==> src/rtl/reconf_dsp_seq_pkg.sv <==
// reconf_dsp_seq_pkg: shared definitions for the reconf_dsp_seq microprogram
// sequencer. Holds the default geometry, the instruction field offsets and
// widths, the FSM state encoding and the NOP instruction word.
package reconf_dsp_seq_pkg;

  // Default geometry
  localparam int FIFO_PA_BITS_D = 5;
  localparam int FIFO_PD_BITS_D = 5;
  localparam int FIFO_PF_BITS_D = 5;
  localparam int CMD_WIDTH_D    = 3;
  localparam int PROG_BITS_D    = 5;
  localparam int DRAIN_CYCLES_D = 6;
  localparam int IW_D = FIFO_PA_BITS_D + FIFO_PD_BITS_D + FIFO_PF_BITS_D + CMD_WIDTH_D + 7;

  // Instruction field offsets, LSB up, for the default geometry
  localparam int OFF_FAA  = 0;
  localparam int OFF_FAD  = OFF_FAA + FIFO_PA_BITS_D;
  localparam int OFF_FAC  = OFF_FAD + FIFO_PD_BITS_D;
  localparam int OFF_CMD  = OFF_FAC + FIFO_PF_BITS_D;
  localparam int OFF_PA_L = OFF_CMD + CMD_WIDTH_D;
  localparam int OFF_PD_L = OFF_PA_L + 1;
  localparam int OFF_PC_L = OFF_PA_L + 2;
  localparam int OFF_PI_R = OFF_PA_L + 3;
  localparam int OFF_PP_L = OFF_PA_L + 4;
  localparam int OFF_OMUX = OFF_PA_L + 5;
  localparam int OFF_EOP  = OFF_PA_L + 6;

  // Sequencer states
  typedef enum logic [1:0] {
    ST_IDLE  = 2'd0,
    ST_RUN   = 2'd1,
    ST_DRAIN = 2'd2
  } seq_state_e;

  // All strobes low, no input pull, no end-of-program
  localparam logic [IW_D-1:0] NOP_INSTR = {IW_D{1'b0}};

endpackage

==> src/rtl/reconf_dsp_seq_imem.sv <==
// reconf_dsp_seq_imem: program memory, one synchronous write port and one
// asynchronous read port (distributed RAM). Contents are not reset.
module reconf_dsp_seq_imem
  import reconf_dsp_seq_pkg::*;
#(
  parameter int AW = PROG_BITS_D,
  parameter int DW = IW_D
) (
  input  logic          clk,
  input  logic          we,
  input  logic [AW-1:0] waddr,
  input  logic [DW-1:0] wdata,
  input  logic [AW-1:0] raddr,
  output logic [DW-1:0] rdata
);

  logic [DW-1:0] mem_r [2**AW];

  // Write port
  always_ff @(posedge clk) begin
    if (we) begin
      mem_r[waddr] <= wdata;
    end
  end

  assign rdata = mem_r[raddr];

endmodule

==> src/rtl/reconf_dsp_seq.sv <==
// reconf_dsp_seq: steps a loaded microprogram one instruction per accepted
// cycle, stalls with the element on input starvation, loops until stopped and
// drains the DSP pipeline before signalling done.
// Optional build macro RECONF_DSP_SEQ_PASSLIM_EN adds a pass_limit input.
module reconf_dsp_seq
  import reconf_dsp_seq_pkg::*;
#(
  parameter int FIFO_PA_BITS = FIFO_PA_BITS_D,
  parameter int FIFO_PD_BITS = FIFO_PD_BITS_D,
  parameter int FIFO_PF_BITS = FIFO_PF_BITS_D,
  parameter int CMD_WIDTH    = CMD_WIDTH_D,
  parameter int PROG_BITS    = PROG_BITS_D,
  parameter int DRAIN_CYCLES = DRAIN_CYCLES_D,
  parameter int IW = FIFO_PA_BITS + FIFO_PD_BITS + FIFO_PF_BITS + CMD_WIDTH + 7
) (
  input  logic                    clk,
  input  logic                    rst,
  input  logic                    cfg_we,
  input  logic [PROG_BITS-1:0]    cfg_addr,
  input  logic [IW-1:0]           cfg_data,
  output logic                    cfg_err,
  input  logic                    start,
  input  logic                    stop,
  output logic                    busy,
  output logic                    done,
  output logic [15:0]             pass_cnt,
`ifdef RECONF_DSP_SEQ_PASSLIM_EN
  input  logic [15:0]             pass_limit,
`endif
  input  logic                    din_valid,
  output logic [FIFO_PA_BITS-1:0] exe_faa,
  output logic [FIFO_PD_BITS-1:0] exe_fad,
  output logic [FIFO_PF_BITS-1:0] exe_fac,
  output logic                    exe_pa_l,
  output logic                    exe_pd_l,
  output logic                    exe_pc_l,
  output logic                    exe_pi_r,
  output logic                    exe_pp_l,
  output logic                    exe_cfg_omux,
  output logic [CMD_WIDTH-1:0]    exe_cmd
);

  // Field offsets for this instance's geometry
  localparam int O_FAD  = FIFO_PA_BITS;
  localparam int O_FAC  = O_FAD + FIFO_PD_BITS;
  localparam int O_CMD  = O_FAC + FIFO_PF_BITS;
  localparam int O_PA_L = O_CMD + CMD_WIDTH;
  localparam int O_PI_R = O_PA_L + 3;
  localparam int O_EOP  = O_PA_L + 6;
  localparam int CNT_W  = (DRAIN_CYCLES > 1) ? $clog2(DRAIN_CYCLES) : 1;

  seq_state_e           state_r, state_s;
  logic [PROG_BITS-1:0] pc_r, pc_s, rd_addr_s;
  logic [IW-1:0]        ir_r, ir_s, rd_data_s;
  logic [15:0]          pass_cnt_r, pass_cnt_s;
  logic                 stop_pend_r, stop_pend_s;
  logic [CNT_W-1:0]     drain_cnt_r, drain_cnt_s;
  logic                 cfg_err_r, cfg_err_s;
  logic                 done_r, done_s;
  logic                 mem_we_s, adv_s, lim_hit_s;

  reconf_dsp_seq_imem #(.AW(PROG_BITS), .DW(IW)) u_imem (
    .clk   (clk),
    .we    (mem_we_s),
    .waddr (cfg_addr),
    .wdata (cfg_data),
    .raddr (rd_addr_s),
    .rdata (rd_data_s)
  );

  // Next fetch address: sequential successor, or the top of the program at a
  // boundary and while idle (start always begins at address 0)
  assign rd_addr_s = (state_r == ST_RUN && !ir_r[O_EOP]) ? pc_r + PROG_BITS'(1)
                                                         : {PROG_BITS{1'b0}};
  // The element consumes the instruction unless it pulls input that is absent
  assign adv_s = ~ir_r[O_PI_R] | din_valid;

`ifdef RECONF_DSP_SEQ_PASSLIM_EN
  logic [15:0] pass_limit_r;

  // Capture the pass limit at start; zero means no limit
  always_ff @(posedge clk) begin
    if (rst) begin
      pass_limit_r <= 16'd0;
    end else if (state_r == ST_IDLE && start) begin
      pass_limit_r <= pass_limit;
    end else begin
      pass_limit_r <= pass_limit_r;
    end
  end

  assign lim_hit_s = (pass_limit_r != 16'd0) && ((pass_cnt_r + 16'd1) == pass_limit_r);
`else
  assign lim_hit_s = 1'b0;
`endif

  // Next-state and datapath decisions of the sequencer FSM
  always_comb begin
    state_s     = state_r;
    pc_s        = pc_r;
    ir_s        = ir_r;
    pass_cnt_s  = pass_cnt_r;
    stop_pend_s = stop_pend_r;
    drain_cnt_s = drain_cnt_r;
    cfg_err_s   = 1'b0;
    done_s      = 1'b0;
    mem_we_s    = 1'b0;
    case (state_r)
      ST_IDLE: begin
        mem_we_s = cfg_we;
        if (start) begin
          state_s     = ST_RUN;
          pc_s        = {PROG_BITS{1'b0}};
          ir_s        = rd_data_s;
          pass_cnt_s  = 16'd0;
          stop_pend_s = stop;
        end else begin
          state_s = ST_IDLE;
        end
      end
      ST_RUN: begin
        cfg_err_s   = cfg_we;
        stop_pend_s = stop_pend_r | stop;
        if (!adv_s) begin
          ir_s = ir_r;
        end else if (ir_r[O_EOP]) begin
          pass_cnt_s = pass_cnt_r + 16'd1;
          if (stop_pend_r || stop || lim_hit_s) begin
            // Issue NOPs from here on so the DSP pipeline empties
            state_s     = ST_DRAIN;
            drain_cnt_s = CNT_W'(DRAIN_CYCLES - 1);
            ir_s        = IW'(NOP_INSTR);
            stop_pend_s = 1'b0;
          end else begin
            pc_s = {PROG_BITS{1'b0}};
            ir_s = rd_data_s;
          end
        end else begin
          pc_s = pc_r + PROG_BITS'(1);
          ir_s = rd_data_s;
        end
      end
      ST_DRAIN: begin
        cfg_err_s = cfg_we;
        if (drain_cnt_r == {CNT_W{1'b0}}) begin
          state_s = ST_IDLE;
          done_s  = 1'b1;
        end else begin
          drain_cnt_s = drain_cnt_r - CNT_W'(1);
        end
      end
      default: begin
        state_s = ST_IDLE;
        ir_s    = IW'(NOP_INSTR);
      end
    endcase
  end

  // Sequencer registers with synchronous reset
  always_ff @(posedge clk) begin
    if (rst) begin
      state_r     <= ST_IDLE;
      pc_r        <= {PROG_BITS{1'b0}};
      ir_r        <= {IW{1'b0}};
      pass_cnt_r  <= 16'd0;
      stop_pend_r <= 1'b0;
      drain_cnt_r <= {CNT_W{1'b0}};
      cfg_err_r   <= 1'b0;
      done_r      <= 1'b0;
    end else begin
      state_r     <= state_s;
      pc_r        <= pc_s;
      ir_r        <= ir_s;
      pass_cnt_r  <= pass_cnt_s;
      stop_pend_r <= stop_pend_s;
      drain_cnt_r <= drain_cnt_s;
      cfg_err_r   <= cfg_err_s;
      done_r      <= done_s;
    end
  end

  // ir holds NOP outside RUN, so the bundle comes straight from the register
  assign exe_faa      = ir_r[0 +: FIFO_PA_BITS];
  assign exe_fad      = ir_r[O_FAD +: FIFO_PD_BITS];
  assign exe_fac      = ir_r[O_FAC +: FIFO_PF_BITS];
  assign exe_cmd      = ir_r[O_CMD +: CMD_WIDTH];
  assign exe_pa_l     = ir_r[O_PA_L];
  assign exe_pd_l     = ir_r[O_PA_L + 1];
  assign exe_pc_l     = ir_r[O_PA_L + 2];
  assign exe_pi_r     = ir_r[O_PI_R];
  assign exe_pp_l     = ir_r[O_PA_L + 4];
  assign exe_cfg_omux = ir_r[O_PA_L + 5];

  assign busy     = (state_r != ST_IDLE);
  assign done     = done_r;
  assign cfg_err  = cfg_err_r;
  assign pass_cnt = pass_cnt_r;

endmodule

==> config.mk <==
export PLATFORM = ihp-sg13g2
export DESIGN_NAME = reconf_dsp_seq
export DESIGN_NICKNAME = d
export VERILOG_FILES = /design/src/rtl/reconf_dsp_seq_pkg.sv /design/src/rtl/reconf_dsp_seq_imem.sv /design/src/rtl/reconf_dsp_seq.sv
export SDC_FILE = /design/constraint.sdc
export NUM_CORES = 1
export LEC_CHECK = 0
export BUFFER_PORTS_ARGS = -buffer_cell sg13g2_buf_2
export CORE_ASPECT_RATIO = 1.4
export CORE_MARGIN = 22
export CORE_UTILIZATION = 62
export CTS_CLUSTER_DIAMETER = 40
export CTS_CLUSTER_SIZE = 8
export DETAILED_ROUTE_END_ITERATION = 10
export GPL_TIMING_DRIVEN = 0
export PLACE_DENSITY_LB_ADDON = 0.25
export SYNTH_ARGS = -nofsm -noshare
export SYNTH_HDL_FRONTEND = slang
export SYNTH_SLANG_ARGS = --single-unit
==> constraint.sdc <==
create_clock -name clk -period 2 [get_ports clk]
set_input_delay 0.1 -clock clk [delete_from_list [all_inputs] [get_ports clk]]
set_output_delay 0.1 -clock clk [all_outputs]
set_load 0.01 [all_outputs]
==> ihp-sg13g2_excerpts/config.mk <==
# Some lines of ihp-sg13g2/config.mk
# A value set with ?= is a default, which the design's own settings replace.
export DONT_USE_CELLS += \
sg13g2_lgcp_1 \
sg13g2_sighold \
sg13g2_slgcp_1 \
sg13g2_dfrbp_2
export IO_PLACER_V ?= Metal2
export IO_PLACER_H ?= Metal3
export CORE_MARGIN ?= 17.5
export PLACE_DENSITY ?= 0.65
export MIN_ROUTING_LAYER    ?= Metal2
export MAX_ROUTING_LAYER    ?= Metal5
==> ihp-sg13g2_excerpts/tech.lef <==
# Some lines of ihp-sg13g2/lef/sg13g2_tech.lef
LAYER Metal1
  TYPE ROUTING ;
  DIRECTION HORIZONTAL ;
  PITCH 0.42 ;
  WIDTH 0.16 ;
END Metal1
LAYER Metal2
  TYPE ROUTING ;
  DIRECTION VERTICAL ;
  PITCH 0.48 ;
  WIDTH 0.20 ;
END Metal2
LAYER Metal3
  TYPE ROUTING ;
  DIRECTION HORIZONTAL ;
  PITCH 0.42 ;
  WIDTH 0.20 ;
END Metal3
LAYER Metal4
  TYPE ROUTING ;
  DIRECTION VERTICAL ;
  PITCH 0.48 ;
  WIDTH 0.20 ;
END Metal4
LAYER Metal5
  TYPE ROUTING ;
  DIRECTION HORIZONTAL ;
  PITCH 0.42 ;
  WIDTH 0.20 ;
END Metal5
# Some lines of ihp-sg13g2/lef/sg13g2_stdcell.lef
SITE CoreSite
  CLASS CORE ;
  SIZE 0.48 BY 3.78 ;
END CoreSite
==> ihp-sg13g2_excerpts/setRC.tcl <==
# Some lines of ihp-sg13g2/setRC.tcl
# Resistance in kohm and capacitance in pF, per um of wire. Final timing uses extracted values instead.
set_layer_rc -layer Metal2 -resistance 2.53519E-03 -capacitance 1.69121E-04
set_layer_rc -layer Metal3 -resistance 1.54329E-03 -capacitance 1.82832E-04
set_layer_rc -layer Metal4 -resistance 6.31424E-04 -capacitance 1.66454E-04
set_layer_rc -layer Metal5 -resistance 6.84051E-04 -capacitance 8.57431E-05
set_wire_rc -signal -resistance 2.07259E-03 -capacitance 1.73072E-04
set_wire_rc -clock -resistance 2.48603E-03 -capacitance 1.44812E-04
==> ihp-sg13g2_excerpts/cells.lib <==
/* Excerpt of the cell library that the flow read, with its values unchanged. It holds, for a
   selection of cell families, the type with the most instances after synthesis (run 1). It also
   covers part of the worst setup path after synthesis (run 1). Some of that path's arcs have their
   delay table, with only the index points near the path's slews and loads. Other cells, attributes
   and tables are omitted. */
/* ihp-sg13g2/lib/sg13g2_stdcell_typ_1p20V_25C.lib */
library (sg13g2_stdcell_typ_1p20V_25C) {
  delay_model : table_lookup;
  capacitive_load_unit (1,pf);
  leakage_power_unit : "1pW";
  time_unit : "1ns";
  voltage_unit : "1V";
  input_threshold_pct_fall : 50;
  input_threshold_pct_rise : 50;
  nom_temperature : 25;
  nom_voltage : 1.2;
  output_threshold_pct_fall : 50;
  output_threshold_pct_rise : 50;
  slew_lower_threshold_pct_fall : 20;
  slew_lower_threshold_pct_rise : 20;
  slew_upper_threshold_pct_fall : 80;
  slew_upper_threshold_pct_rise : 80;
  operating_conditions (sg13g2_stdcell_typ_1p20V_25C) {
    process : 1;
    temperature : 25;
    voltage : 1.2;
  }
  lu_table_template (TIMING_DELAY_7x7ds1) {
    variable_1 : input_net_transition;
    variable_2 : total_output_net_capacitance;
  }
  cell (sg13g2_a221oi_1) {
    area : 14.5152;
    cell_leakage_power : 157.856;
    pin (Y) {
      direction : "output";
      function : "!((A1*A2)+(B1*B2)+C1)";
    }
    pin (A1) {
      direction : "input";
      capacitance : 0.00296655;
    }
    pin (A2) {
      direction : "input";
      capacitance : 0.00300247;
    }
    pin (B1) {
      direction : "input";
      capacitance : 0.00292453;
    }
    pin (B2) {
      direction : "input";
      capacitance : 0.00302059;
    }
    pin (C1) {
      direction : "input";
      capacitance : 0.0028559;
    }
  }
  cell (sg13g2_buf_1) {
    area : 7.2576;
    cell_leakage_power : 110.317;
    pin (X) {
      direction : "output";
      function : "A";
    }
    pin (A) {
      direction : "input";
      capacitance : 0.00226339;
    }
  }
  cell (sg13g2_buf_4) {
    area : 14.5152;
    pin (X) {
      direction : "output";
      function : "A";
      timing () {
        related_pin : "A";
        timing_sense : positive_unate;
        timing_type : combinational;
        cell_fall (TIMING_DELAY_7x7ds1) {
          index_1 ("0.0186, 0.0966, 0.174");
          index_2 ("0.001, 0.0936");
          values ( \
            "0.0624446, 0.126646", \
            "0.0998451, 0.165055", \
            "0.124525, 0.191821" \
          );
        }
      }
    }
    pin (A) {
      direction : "input";
      capacitance : 0.00370215;
    }
  }
  cell (sg13g2_dfrbpq_1) {
    area : 48.9888;
    cell_leakage_power : 510.516;
    pin (Q) {
      direction : "output";
      function : "IQ";
    }
    pin (CLK) {
      direction : "input";
      capacitance : 0.00276968;
    }
    pin (D) {
      direction : "input";
      capacitance : 0.00141962;
    }
    pin (RESET_B) {
      direction : "input";
      capacitance : 0.00508666;
    }
    ff (IQ,IQN) {
      clear : "RESET_B'";
      clocked_on : "CLK";
      next_state : "D";
    }
  }
  cell (sg13g2_mux2_1) {
    area : 18.144;
    cell_leakage_power : 246.339;
    pin (X) {
      direction : "output";
      function : "(!S*A0)+(S*A1)";
    }
    pin (A0) {
      direction : "input";
      capacitance : 0.00278055;
    }
    pin (A1) {
      direction : "input";
      capacitance : 0.00288461;
    }
    pin (S) {
      direction : "input";
      capacitance : 0.00505031;
    }
  }
  cell (sg13g2_nand2_2) {
    area : 10.8864;
    pin (Y) {
      direction : "output";
      function : "!(A*B)";
      timing () {
        related_pin : "B";
        timing_sense : negative_unate;
        timing_type : combinational;
        cell_fall (TIMING_DELAY_7x7ds1) {
          index_1 ("0.0186, 0.0966");
          index_2 ("0.001, 0.0468");
          values ( \
            "0.0335398, 0.133185", \
            "0.0573555, 0.170153" \
          );
        }
      }
    }
    pin (A) {
      direction : "input";
      capacitance : 0.00559162;
    }
    pin (B) {
      direction : "input";
      capacitance : 0.00571313;
    }
  }
  cell (sg13g2_nor4_2) {
    area : 21.7728;
    pin (Y) {
      direction : "output";
      function : "!(A+B+C+D)";
      timing () {
        related_pin : "B";
        timing_sense : negative_unate;
        timing_type : combinational;
        cell_rise (TIMING_DELAY_7x7ds1) {
          index_1 ("0.0186, 0.0966");
          index_2 ("0.001, 0.0468, 0.078");
          values ( \
            "0.106402, 0.381209, 0.565723", \
            "0.131772, 0.407908, 0.592791" \
          );
        }
      }
    }
    pin (A) {
      direction : "input";
      capacitance : 0.00575888;
    }
    pin (B) {
      direction : "input";
      capacitance : 0.00571716;
    }
    pin (C) {
      direction : "input";
      capacitance : 0.00567206;
    }
    pin (D) {
      direction : "input";
      capacitance : 0.00553397;
    }
  }
  cell (sg13g2_o21ai_1) {
    area : 9.072;
    pin (Y) {
      direction : "output";
      function : "!((A1+A2)*B1)";
      timing () {
        related_pin : "A1";
        timing_sense : negative_unate;
        timing_type : combinational;
        cell_fall (TIMING_DELAY_7x7ds1) {
          index_1 ("0.0186, 0.0966, 0.174");
          index_2 ("0.001, 0.0234");
          values ( \
            "0.0463427, 0.141384", \
            "0.0732122, 0.176555", \
            "0.089886, 0.206298" \
          );
        }
      }
    }
    pin (A1) {
      direction : "input";
      capacitance : 0.00337155;
    }
    pin (A2) {
      direction : "input";
      capacitance : 0.0033406;
    }
    pin (B1) {
      direction : "input";
      capacitance : 0.00320963;
    }
  }
}
* Word level (Yosys, flattened, before mapping)
Memory sizes are Yosys's and may differ from the RTL's.
Index checks and enable logic that the tools add are counted.
** Cells by class
- Muxes and demuxes :: 35
- Bitwise logic cells :: 5
- Reduce and logical (&&, ||, !) cells :: 17
- Equal/unequal tests :: 9
- Add/subtract/negate cells :: 3
** Operators by type and width (count)
- two-way mux 25 bit :: 4
- one-hot mux 25 bit (3 select lines) :: 1
- two-way mux 16 bit :: 3
- one-hot mux 16 bit (2 select lines) :: 1
- two-way mux 5 bit :: 5
- adder 16 x 1 -> 16 bit (second input constant) :: 1
- two-way mux 3 bit :: 4
- AND reduction 4 bit :: 3
- inequality test 2 bit (second input constant) :: 5
- one-hot mux 5 bit (2 select lines) :: 1
- two-way mux 1 bit :: 9
- two-way mux 2 bit :: 4
- one-hot mux 2 bit (3 select lines) :: 1
- one-hot mux 3 bit (2 select lines) :: 1
- nonzero test 2 bit :: 3
- OR reduction 2 bit :: 3
- adder 5 x 1 -> 5 bit (second input constant) :: 1
- AND reduction 5 bit :: 1
- zero test 3 bit :: 1
- inequality test 3 bit (second input constant) :: 1
- inverter 1 bit :: 3
- AND reduction 3 bit :: 1
- subtractor 3 x 1 -> 3 bit (second input constant) :: 1
- equality test 2 x 1 -> 1 bit (second input constant) :: 1
- 9 further kinds :: 10
** Word-level totals
- Word-level logic and storage cells :: 78
- Memories kept :: 1
- Output and inout bits :: 43
- Flip-flop bits (word level) :: 54
- Bits in writable memories :: 800
** Memory list
- u_imem.mem_r :: words 32, width 25, read ports 1, clocked after Yosys merged registers in 0, write ports 1, RTL line reconf_dsp_seq_imem.sv:17 : logic [DW-1:0] mem_r [2**AW];

* Longest topological paths before layout
Gate-level depths: netlist (run 1).
An unclocked memory read counts as a cell.
- Word-level depth :: 8
- Depth in mapped cells :: 13

* By module
Synthesis (run 1) repeated with hierarchy kept, for this count alone.
** Unflattened totals
- Cells, all modules :: 2725
- Area, all modules :: 74926.4 sq um
** Modules (own cells, without submodules)
- reconf_dsp_seq_imem :: area an instance 70188.2 sq um, instances 1, sequential area each 39191.0 sq um, cells each 2448
- reconf_dsp_seq :: area an instance 4738.2 sq um, instances 1, sequential area each 2645.4 sq um, cells each 277

* Worst setup path before layout (run 1)
OpenSTA, ideal clock, no wires.
- Path type :: register to register
- Start :: register pc_r[1]
- End :: register ir_r[17]
- Setup slack :: 0.474 ns
- Arrival :: 1.402 ns
- Setup time :: 0.124 ns
- Cell stages (with the launch flop) :: 14
- Buffers on the path :: 5
- Data required time :: 1.876 ns
- Cells stage by stage :: dfrbpq_1 > buf_16 > nand2_2 > buf_8 > xor2_1 > buf_4 > nor2_2 > buf_8 > buf_8 > mux4_1 > o21ai_1 > nor2_1 > nor4_2 > o21ai_1
** On the way
- Cells in the longest elaborated chain, start to end :: 7
- Elaborated cells between the ends (all ways) :: 8
** RTL lines
- from (decl) :: RTL line reconf_dsp_seq.sv:53 : logic [PROG_BITS-1:0] pc_r, pc_s, rd_addr_s;
- from (signal assigned) :: RTL line reconf_dsp_seq.sv:163 : pc_r <= {PROG_BITS{1'b0}};
- from (signal assigned) :: RTL line reconf_dsp_seq.sv:172 : pc_r <= pc_s;
- adder 5 x 1 -> 5 bit (*) :: RTL line reconf_dsp_seq.sv:73 : assign rd_addr_s = (state_r == ST_RUN && !ir_r[O_EOP]) ? pc_r + PROG_BITS'(1)
- two-way mux 5 bit (*) :: RTL line reconf_dsp_seq.sv:73
- memory read (32 x 25 bit) (*)
- two-way mux 25 bit :: RTL line reconf_dsp_seq.sv:128 : if (stop_pend_r || stop || lim_hit_s) begin
- two-way mux 25 bit :: RTL line reconf_dsp_seq.sv:126 : end else if (ir_r[O_EOP]) begin
- two-way mux 25 bit :: RTL line reconf_dsp_seq.sv:124 : if (!adv_s) begin
- one-hot mux 25 bit (3 select lines) (*) :: RTL line reconf_dsp_seq.sv:108 : case (state_r)
- to (signal assigned) :: RTL line reconf_dsp_seq.sv:164 : ir_r <= {IW{1'b0}};
- to (signal assigned) :: RTL line reconf_dsp_seq.sv:173 : ir_r <= ir_s;
- to (decl) :: RTL line reconf_dsp_seq.sv:54 : logic [IW-1:0] ir_r, ir_s, rd_data_s;
Every way passes the cells marked *; elsewhere a longest branch is shown, timed or not. The select of a mux whose other input is x is not followed.
A chain may end at the register's enable or synchronous reset.

* Worst setup path in the final report (run 1)
- Start :: register pc_r[1]
- End :: register ir_r[20]
The elaborated chain is that of the path after synthesis.

* The excerpt's cells in the synthesized netlist (run 1)
** Instances and area
- mux2_1 :: count 974, area of all instances 17672.3 sq um
- dfrbpq_1 :: count 854, area of all instances 41836.4 sq um
- buf_1 :: count 161, area of all instances 1168.5 sq um
- a221oi_1 :: count 131, area of all instances 1901.5 sq um
- o21ai_1 :: count 123, area of all instances 1115.9 sq um
- buf_4 :: count 102, area of all instances 1480.6 sq um
- nor4_2 :: count 7, area of all instances 152.4 sq um
- nand2_2 :: count 3, area of all instances 32.7 sq um
- other types (31) :: count 846, area of all instances 9758.3 sq um
- all cells :: count 3201, area of all instances 75118.5 sq um

* Cell delays on the worst setup path before layout (run 1)
OpenSTA, ideal clock, no wires.
** Launch
- Path type :: register to register
- Launch clock arrival :: 0.0000 ns
** Arc by arc
- dfrbpq_1 :: arc CLK->Q, edges rise->rise, slew at the input 0.0000 ns, fanout 1, output load 0.0173 pF, arc delay 0.1948 ns
- buf_16 :: arc A->X, edges rise->rise, slew at the input 0.0798 ns, fanout 7, output load 0.0322 pF, arc delay 0.0918 ns
- nand2_2 :: arc B->Y, edges rise->fall, slew at the input 0.0248 ns, fanout 1, output load 0.0084 pF, arc delay 0.0518 ns
- buf_8 :: arc A->X, edges fall->fall, slew at the input 0.0396 ns, fanout 6, output load 0.0228 pF, arc delay 0.0808 ns
- xor2_1 :: arc B->X, edges fall->fall, slew at the input 0.0248 ns, fanout 1, output load 0.0036 pF, arc delay 0.0904 ns
- buf_4 :: arc A->X, edges fall->fall, slew at the input 0.0431 ns, fanout 6, output load 0.0242 pF, arc delay 0.0903 ns
- nor2_2 :: arc B->Y, edges fall->rise, slew at the input 0.0340 ns, fanout 1, output load 0.0087 pF, arc delay 0.0595 ns
- buf_8 :: arc A->X, edges rise->rise, slew at the input 0.0583 ns, fanout 8, output load 0.0600 pF, arc delay 0.0984 ns
- buf_8 :: arc A->X, edges rise->rise, slew at the input 0.0443 ns, fanout 10, output load 0.0647 pF, arc delay 0.0934 ns
- mux4_1 :: arc S0->X, edges rise->fall, slew at the input 0.0461 ns, fanout 1, output load 0.0032 pF, arc delay 0.2166 ns
- o21ai_1 :: arc A2->Y, edges fall->rise, slew at the input 0.0390 ns, fanout 1, output load 0.0030 pF, arc delay 0.0804 ns
- nor2_1 :: arc B->Y, edges rise->fall, slew at the input 0.0693 ns, fanout 1, output load 0.0057 pF, arc delay 0.0501 ns
- nor4_2 :: arc B->Y, edges fall->rise, slew at the input 0.0454 ns, fanout 1, output load 0.0035 pF, arc delay 0.1299 ns
- o21ai_1 :: arc A1->Y, edges rise->fall, slew at the input 0.0940 ns, fanout 1, output load 0.0014 pF, arc delay 0.0743 ns
** End of the path
- Arrival :: 1.4024 ns
- Data required time :: 1.8761 ns
- Setup slack :: 0.4737 ns

==> results.sh, run 1 <==
export IMPL_drt_vias_per_instance=6.58
export IMPL_min_period_ns=2.00
export IMPL_setup_viol=0
export IMPL_worst_r2r_path_depth=12
export IMPL_hpwlAfterDp_mm=155
export IMPL_antenna_found_initial=2
export IMPL_synth_ff_latch_count=854
export IMPL_worstPathArrival_ns=2.25
export IMPL_max_cap_violations=0
export IMPL_drtPass1Iterations=5
export IMPL_hp_start="rst"
export IMPL_overflow=0
export IMPL_timing_rr_start="pc_r[1]"
export IMPL_layout_common_cells="974 x mux2_1, 854 x tiehi, 851 x dfrbpq_1"
export IMPL_nets=4641
export IMPL_num_rows=108
export IMPL_cts_clk_slew_worst_paths_ns=0.02
export IMPL_cts_tree="built"
export IMPL_routed_wl_mm=196
export IMPL_rsz0062_at_grt="true"
export IMPL_p_per_area_nw_per_um2=544
export IMPL_utilization_pct=79.7
export IMPL_seq_area_frac_synth_pct=55.7
export IMPL_finalHoldViolations=0
export IMPL_antenna_left=0
export IMPL_dieWidth_um=338
export IMPL_finalCritPeriodShare_pct=99.8
export IMPL_n_fill_cell=4054
export IMPL_slew_headroom_pct=84.5
export IMPL_vdd_drop_max_mv=7.23
export IMPL_clk_latency_ns=0.41
export IMPL_netlist_area_leader_share_pct=55.7
export IMPL_drv_fanout=1
export IMPL_finalMaxSlewViolations=0
export IMPL_grt_util_metal2_pct=38.7
export IMPL_io_pins=79
export IMPL_layout_drive_gt1_share_pct=15.9
export IMPL_use_metal3_pct=23.8
export IMPL_syn2layout_area_growth_pct=27.2
export IMPL_end_kind="flip-flop"
export IMPL_fp_dieH_um=456
export IMPL_grt_pass1_wl_mm=272
export IMPL_worstMarginPinSlew_ns=0.388
export IMPL_synth_cell_type_count=39
export IMPL_vias=30800
export IMPL_fin_skew_ns=0.0232
export IMPL_grt_max_degree=17
export IMPL_synth_warnings=1
export IMPL_timing_hold_ws_ns=0.146
export IMPL_yosys_top_cells_area="dfrbpq_1 56%, mux2_1 24%, a221oi_1 2.5%"
export IMPL_grtUsageTotal_pct=16.3
export IMPL_grt_pass1_vias=30300
export IMPL_avgSynthCellArea_um2=23.5
export IMPL_worstPathRequired_ns=2.26
export IMPL_worst_path_max_fanout=8
export IMPL_numCtsBuffers=177
export IMPL_startpoint_type="flip-flop"
export IMPL_status="finished, violations left"
export IMPL_reg2reg_slack_ns=0.004
export IMPL_avgRoutedWirePerCell_um=42.0
export IMPL_core_um2=120000
export IMPL_clkSinkCount=854
export IMPL_min_delay_path_depth=3
export IMPL_remaining_drc_errors=0
export IMPL_max_freq_mhz=501
export IMPL_crit_type="reg -> reg"
export IMPL_r2r_end="ir_r[20]"
export IMPL_htree_levels=5
export IMPL_violations="fanout limit"
export IMPL_root_buffer="buf_16"
export IMPL_busiest_layer="Metal2"
export IMPL_drtIter0Drc=3011
export IMPL_diodes=0
export IMPL_start_util_pct=62.6
export IMPL_synthCells=3201
export IMPL_hold_class="in -> reg"
export IMPL_cts_max_path_buffers=4
export IMPL_die_area_um2=154000
export IMPL_yosysTopAreaCell="dfrbpq_1"
export IMPL_final_common_cell="mux2_1"
export IMPL_gp_congestion=0.527
export IMPL_port_buffer_count=47
export IMPL_syn_cell_area_um2=75100
export IMPL_nWellTaps=0
export IMPL_grt_use_metal4_pct=4.31
export IMPL_worstHoldEndpoint="pass_cnt[15]"
export IMPL_p_leak_nw=2410
logic make-up after synthesis:
family | after synthesis | share of synthesized area (%)
xor gates and xnor gates | 19 | 0.367
other | 1 | 0.00966
DFF | 854 | 55.7
AOI/OAI and AO/OA | 372 | 5.63
buffers and inverters | 410 | 6.14
and+or+nand+nor | 522 | 6.15
muxes | 1023 | 26.0
report_power, final:
part           total (mW)  switching (mW)  internal (mW)
clock network        19.8            6.08           13.7
registers            27.8            1.05           26.8
logic                4.41            2.01           2.40
total                52.0            9.14           42.9
layout make-up:
cell class	count	area [um^2]	share of cell area, %
Sequential cell	854	41800	43.8
Multi-Input combinational cell	1936	29100	30.5
Clock buffer	194	8500	8.89
Tie cell	854	6200	6.49
Buffer	395	4960	5.19
Timing Repair Buffer	375	4550	4.77
Clock inverter	52	343	0.359
Inverter	12	68.9	0.0722
Yosys cell counts (all sizes together):
cell type / n
a21o: 20
a21oi: 63
a221oi: 131
a22oi: 35
and2: 29
and3: 4
and4: 2
buf: 398
dfrbpq: 854
inv: 12
mux2: 974
mux4: 49
nand2: 106
nand2b: 66
nand3: 52
nand3b: 5
nand4: 7
nor2: 110
nor2b: 34
nor3: 34
nor4: 46
o21ai: 123
or2: 24
or3: 2
or4: 1
tiehi: 1
xnor2: 6
xor2: 13
flip-flops by register name, indices dropped and copies added, names as in the netlist:
name,flops
u_imem.mem_r,800
ir_r,25
pass_cnt,16
pc_r,5
drain_cnt_r,3
state_r,2
cfg_err,1
done,1
stop_pend_r,1
critical path, stage by stage (launching register included):
cell and delay, ns:
dfrbpq_2 0.20, buf_16 0.08, xor2_1 0.16, or2_1 0.13
buf_8 0.09, buf_4 0.13, nand2_2 0.08, buf_8 0.11
buf_16 0.08, buf_2 0.16, a221oi_1 0.29, a221oi_1 0.15
a221oi_1 0.18
how the worst max path moves through the flow:
| stage | startpoint | to | slack [ns] |
|---|---|---|---|
| CTS | pc_r[1] | ir_r[11] | 0.0004 |
| finish | pc_r[1] | ir_r[20] | 0.004 |
| floorplan | pc_r[1] | ir_r[17] | 0.47 |
| detailed placement | pc_r[0] | ir_r[10] | -1.23 |
| global route | state_r[0] | u_imem.mem_r[11][17] | -0.04 |
| global placement | pc_r[1] | ir_r[17] | 0.04 |
through the flow:
stage          setup slack [ns]  instance area, um^2  power [mW]  TNS, ns  instances
5_1_grt                 -0.0416                95600        53.0   -0.834       4672
4_1_cts                0.000419                94900        51.7        0       4667
6_report                0.00434                95600        52.0        0       4672
2_1_floorplan             0.474                81300        30.5        0       4054
3_3_place_gp             0.0403                81700        31.5        0       4101
3_5_place_dp              -1.23                83800        31.9  -136.79       4379
metal layers:
metal | routed length [um] | vias up
Metal1 | - | 14300
Metal2 | 93800 | 14600
Metal3 | 78400 | 1777
Metal4 | 23100 | 86
Metal5 | 1020 | -
timing repair:
action,in CTS,in global routing
cloned,0,0
endpoints found under the hold margin,58,0
pin swaps,42,29
gates resized for setup,332,107
setup buffers,15,6
endpoints found under the setup margin,545,395
hold buffers,29,0
(Power assumes the default switching activity.)
==> run 2, diff against run 1 <==
--- a/config.mk
+++ b/config.mk
@@ -7,4 +7,5 @@
 export LEC_CHECK = 0
 export BUFFER_PORTS_ARGS = -buffer_cell sg13g2_buf_2
+export CAP_MARGIN = 20
 export CORE_ASPECT_RATIO = 1.4
 export CORE_MARGIN = 22
@@ -13,5 +14,5 @@
 export CTS_CLUSTER_SIZE = 8
 export DETAILED_ROUTE_END_ITERATION = 10
-export GPL_TIMING_DRIVEN = 0
+export GPL_TIMING_DRIVEN = 1
 export PLACE_DENSITY_LB_ADDON = 0.25
 export SYNTH_ARGS = -nofsm -noshare
==> constraint.sdc (replaced) <==
create_clock -name clk -period 2 [get_ports clk]
set_input_delay 0.1 -clock clk [delete_from_list [all_inputs] [get_ports clk]]
set_output_delay 0.1 -clock clk [all_outputs]
set_load 0.005 [all_outputs]
==> results.sh, run 2 (synthesis results as in run 1) <==
export IMPL_status="finished, violations left"
export IMPL_violations="fanout limit"
export IMPL_dieWidth_um=338
export IMPL_place_inst=4263
export IMPL_max_freq_mhz=513
export IMPL_layout_drive_gt1_share_pct=11.3
export IMPL_worst_path_max_fanout=8
export IMPL_clkSinkCount=854
export IMPL_drt_vias_per_instance=6.34
export IMPL_end_kind="flip-flop"
export IMPL_critical_path_top_delay_family="simple AND/OR/NAND/NOR gates"
export IMPL_worstPathRequired_ns=2.28
export IMPL_largest_reg_flops=800
export IMPL_nWellTaps=0
export IMPL_startpoint_type="flip-flop"
export IMPL_num_rows=108
export IMPL_worstPathArrival_ns=2.23
export IMPL_drv_fanout=1
export IMPL_cts_tree="built"
export IMPL_gp_congestion=0.472
export IMPL_slew_headroom_pct=79.3
export IMPL_antenna_found_initial=0
export IMPL_path_buf_inv=3
export IMPL_syn2layout_area_growth_pct=22.3
export IMPL_p_leak_nw=2510
export IMPL_hold_class="in -> reg"
export IMPL_min_period_ns=1.95
export IMPL_grt_max_degree=17
export IMPL_port_buffer_count=78
export IMPL_post_place_ws_ns=-0.0181
export IMPL_vdd_drop_max_mv=8.58
export IMPL_root_buffer="buf_16"
export IMPL_layout_common_cells="974 x mux2_1, 854 x tiehi, 852 x dfrbpq_1"
export IMPL_cts_max_path_buffers=4
export IMPL_routed_wl_metal4_mm=9.47
export IMPL_grtUsageTotal_pct=13.4
export IMPL_htree_levels=5
export IMPL_finalHoldViolations=0
export IMPL_wl_metal2_mm=86.0
export IMPL_finalCritPeriodShare_pct=97.5
export IMPL_drtIter0Drc=2044
export IMPL_cp_slowest_cell="nor4_1"
export IMPL_p_per_area_nw_per_um2=560
export IMPL_dr_wl_metal3_mm=65.1
export IMPL_vias=28800
export IMPL_setup_viol=0
export IMPL_max_stage_delay_ns=0.33
export IMPL_timing_hold_ws_ns=0.159
export IMPL_io_pins=79
export IMPL_final_common_cell="mux2_1"
export IMPL_numCtsBuffers=175
export IMPL_avgRoutedWirePerCell_um=35.4
export IMPL_antenna_left=0
export IMPL_timing_final_ws_setup_ns=0.0496
export IMPL_start_util_pct=62.6
export IMPL_rsz0062_at_grt="false"
export IMPL_cts_clk_slew_worst_paths_ns=0.02
export IMPL_hpwlAfterDp_mm=119
export IMPL_dr_max_layer_used="Metal5"
export IMPL_routed_wl_mm=161
export IMPL_finalMaxSlewViolations=0
export IMPL_final_cells=4543
export IMPL_drtPass1Iterations=5
export IMPL_worstMarginPinSlew_ns=0.519
export IMPL_diodes=0
export IMPL_fin_skew_ns=0.0369
export IMPL_top_register="u_imem.mem_r"
export IMPL_remaining_drc_errors=0
export IMPL_grt_pass1_vias=29200
export IMPL_critical_path_cell_chain="nor2b_2 > nand2_2 > buf_1 > nor2_2 > nand2_1 > buf_2 > nor4_1 > a221oi_1 > buf_2 > a221oi_1"
export IMPL_grt_pass1_wl_mm=235
export IMPL_max_cap_violations=0
export IMPL_clk_latency_ns=0.42
export IMPL_setup_tns_final_ns=0
export IMPL_fp_dieH_um=456
export IMPL_die_area_um2=154000
export IMPL_total_power_mw=51.4
export IMPL_nets=4514
export IMPL_crit_type="reg -> reg"
export IMPL_core_um2=120000
export IMPL_overflow=0
==> run 2: report_power, final <==
group	internal, mW	switching (mW)
clock	13.8	5.99
combinational	2.22	1.69
sequential	26.8	0.983
total	42.8	8.66
==> run 2: layer usage <==
metal / GRT usage, % / vias to the layer above
Metal1: - / 14000
Metal2: 34.6 / 13700
Metal3: 19.8 / 1114
Metal4: 0.730 / 13
Metal5: 0.0179 / -
==> run 2: worst paths after layout <==
check	start	end	slack [ns]	depth (start not counted)
hold reg to reg	ir_r[14]	ir_r[14]	0.31	2
hold / removal	cfg_addr[4]	u_imem.mem_r[7][0]	0.16	4
setup / recovery	state_r[0]	ir_r[24]	0.05	10
setup reg to reg	state_r[0]	ir_r[24]	0.05	10
==> run 2: repair_timing <==
item | 4_1_cts | 5_1_grt
setup buffers | 0 | 9
endpoints found under the setup margin | 20 | 186
hold buffers | 29 | 0
pin swaps | 0 | 3
endpoints found under the hold margin | 129 | 0
resized for setup | 5 | 29
==> run 2: area by class of cell <==
cell class / instances / area, um^2
clock inverter: 48 / 332
sequential: 854 / 41800
multi-input combinational: 1936 / 28700
clock buffer: 194 / 8540
timing repair buffer: 645 / 6120
inverter: 12 / 65.3
fill: 4452 / 28100
tie: 854 / 6200
==> run 2: per-stage QoR <==
stage / cell area (um^2) / utilization (%)
CTS: 91600 / 76.4
finish: 91800 / 76.6
global route: 91800 / 76.6
global placement: 82300 / 68.6
floorplan: 81300 / -
detailed placement: 82300 / 68.6
==> run 2: worst reg2reg max path: stages (launching register included) <==
cell and delay (ns):
dfrbpq_1 0.29, nor2b_2 0.23, nand2_2 0.13, buf_1 0.11
nor2_2 0.07, nand2_1 0.15, buf_2 0.19, nor4_1 0.33
a221oi_1 0.11, buf_2 0.10, a221oi_1 0.11
==> run 3, diff against run 2 <==
- CORE_UTILIZATION: 62 -> 63
- CTS_BUF_LIST: default -> sg13g2_buf_8
==> results.sh, run 3 (synthesis results as in run 1) <==
export IMPL_status="finished, violations left"
export IMPL_violations="fanout limit"
export IMPL_place_inst=4260
export IMPL_max_stage_delay_ns=0.26
export IMPL_path_buf_inv=3
export IMPL_timing_rr_start="pc_r[0]"
export IMPL_max_freq_mhz=514
export IMPL_top_register="u_imem.mem_r"
export IMPL_start_util_pct=63.7
export IMPL_fin_skew_ns=0.0138
export IMPL_total_power_mw=43.3
export IMPL_port_buffer_count=78
export IMPL_diodes=0
export IMPL_cp_slowest_cell="dfrbpq_1"
export IMPL_min_period_ns=1.95
export IMPL_fp_dieH_um=453
export IMPL_syn2layout_area_growth_pct=16.5
export IMPL_cts_tree="built"
export IMPL_largest_reg_flops=800
export IMPL_final_cells=4527
export IMPL_worstMarginPinSlew_ns=0.407
export IMPL_crit_top_cell="a221oi_1"
export IMPL_wl_metal2_mm=82.5
export IMPL_max_cap_violations=0
export IMPL_grt_pass1_wl_mm=228
export IMPL_p_per_area_nw_per_um2=495
export IMPL_drt_vias_per_instance=6.28
export IMPL_startpoint_type="flip-flop"
export IMPL_num_rows=107
export IMPL_routed_wl_mm=157
export IMPL_critical_path_top_delay_family="compound AO/OA/AOI/OAI gates"
export IMPL_dr_wl_metal3_mm=63.1
export IMPL_worstPathArrival_ns=2.23
export IMPL_finalHoldViolations=0
export IMPL_dieWidth_um=336
export IMPL_hold_class="in -> reg"
export IMPL_cts_max_path_buffers=4
export IMPL_post_place_ws_ns=0.0110
export IMPL_hpwlAfterDp_mm=120
export IMPL_clk_latency_ns=0.43
export IMPL_die_area_um2=152000
export IMPL_antenna_found_initial=0
export IMPL_end_kind="flip-flop"
export IMPL_worst_r2r_path_depth=10
export IMPL_p_leak_nw=2490
export IMPL_reg2reg_slack_ns=0.05
export IMPL_vdd_drop_max_mv=8.80
export IMPL_crit_type="reg -> reg"
export IMPL_finalCritPeriodShare_pct=97.3
export IMPL_setup_viol=0
export IMPL_drtPass1Iterations=5
export IMPL_worstHoldEndpoint="u_imem.mem_r[7][0]"
export IMPL_routed_wl_metal4_mm=10.9
export IMPL_grtUsageTotal_pct=13.2
export IMPL_grt_max_degree=17
export IMPL_clkSinkCount=854
export IMPL_overflow=0
export IMPL_remaining_drc_errors=0
export IMPL_core_um2=118000
export IMPL_worst_path_max_fanout=7
export IMPL_htree_levels=5
export IMPL_final_common_cell="mux2_1"
export IMPL_cts_clk_slew_worst_paths_ns=0.03
export IMPL_io_pins=79
export IMPL_drtIter0Drc=2129
export IMPL_timing_final_ws_setup_ns=0.0544
export IMPL_worstPathRequired_ns=2.28
export IMPL_drv_fanout=1
export IMPL_avgRoutedWirePerCell_um=34.6
export IMPL_vias=28400
export IMPL_nWellTaps=0
export IMPL_finalMaxSlewViolations=0
export IMPL_hp_start="cfg_addr[3]"
export IMPL_numCtsBuffers=172
export IMPL_r2r_end="ir_r[10]"
export IMPL_grt_pass1_vias=28800
export IMPL_root_buffer="buf_8"
export IMPL_dr_max_layer_used="Metal5"
export IMPL_layout_drive_gt1_share_pct=10.9
export IMPL_min_delay_path_depth=4
export IMPL_rsz0062_at_grt="true"
export IMPL_critical_path_cell_chain="xor2_1 > nand3_1 > buf_4 > buf_2 > buf_1 > nand2b_1 > o21ai_1 > a221oi_1 > a221oi_1 > a221oi_1"
export IMPL_antenna_left=0
export IMPL_nets=4505
export IMPL_gp_congestion=0.498
export IMPL_layout_common_cells="974 x mux2_1, 854 x tiehi, 853 x dfrbpq_1"
export IMPL_slew_headroom_pct=83.7
## run 3: cell count changes in the layout (fill, tap and decap cells not counted), moves of 3 or more
cell / change
inv_2: -13
nand2_1: +5
inv_1: +6
buf_2: +14
buf_1: -13
buf_16: -182
nor4_1: +3
nand2_2: -5
buf_8: +169
nor4_2: -3
## run 3: through the flow
stage | setup TNS [ns] | cell area [um^2] | util [%] | hold slack, ns
6_report | 0 | 87500 | 74.3 | 0.114
5_1_grt | -0.0250 | 87500 | 74.3 | 0.0437
4_1_cts | 0 | 87400 | 74.2 | 0.0458
3_5_place_dp | 0 | 82200 | 69.7 | 0.289
3_3_place_gp | 0 | 82200 | 69.7 | 0.290
2_1_floorplan | 0 | 81300 | - | 0.186
## run 3: cell type report
type,instances,area [um^2]
clock inverters,45,328
repair buffers,639,6000
tie cells,854,6200
inverters,12,65.3
clock buffers,187,4410
flip-flops and latches,854,41800
fillers,4784,30300
multi-input cells,1936,28700
## run 3: how the worst max path moves through the flow
stage,endpoint,slack [ns],startpoint,depth (start not counted)
6_report,ir_r[10],0.05,pc_r[0],10
5_1_grt,ir_r[10],-0.02,pc_r[0],10
4_1_cts,ir_r[10],0.008,pc_r[0],10
3_5_place_dp,ir_r[10],0.01,pc_r[0],10
3_3_place_gp,ir_r[8],0.05,pc_r[0],10
2_1_floorplan,ir_r[17],0.47,pc_r[1],13
## run 3: routing by layer
| layer | up-vias | track usage (%) |
|---|---|---|
| Metal1 | 14000 | - |
| Metal3 | 1180 | 19.2 |
| Metal2 | 13300 | 34.2 |
| Metal4 | 20 | 1.32 |
| Metal5 | - | 0.0248 |
## run 3: worst reg2reg max path, stage delays in order (launching register included)
cell and delay [ns]:
dfrbpq_1 0.26, xor2_1 0.22, nand3_1 0.17, buf_4 0.15
buf_2 0.13, buf_1 0.17, nand2b_1 0.07, o21ai_1 0.05
a221oi_1 0.23, a221oi_1 0.15, a221oi_1 0.19
## run 3: power by group
part | total, mW | internal [mW] | switching, mW
clock network | 11.8 | 7.00 | 4.78
registers | 27.7 | 26.7 | 0.969
logic | 3.88 | 2.21 | 1.67
total | 43.3 | 35.9 | 7.42
## run 3: repair_timing
item                                   4_1_cts  5_1_grt
setup buffers                                0        6
resized for setup                            0       18
setup endpoints to repair                    0       39
hold buffers                                29        0
endpoints found under the hold margin      145        0
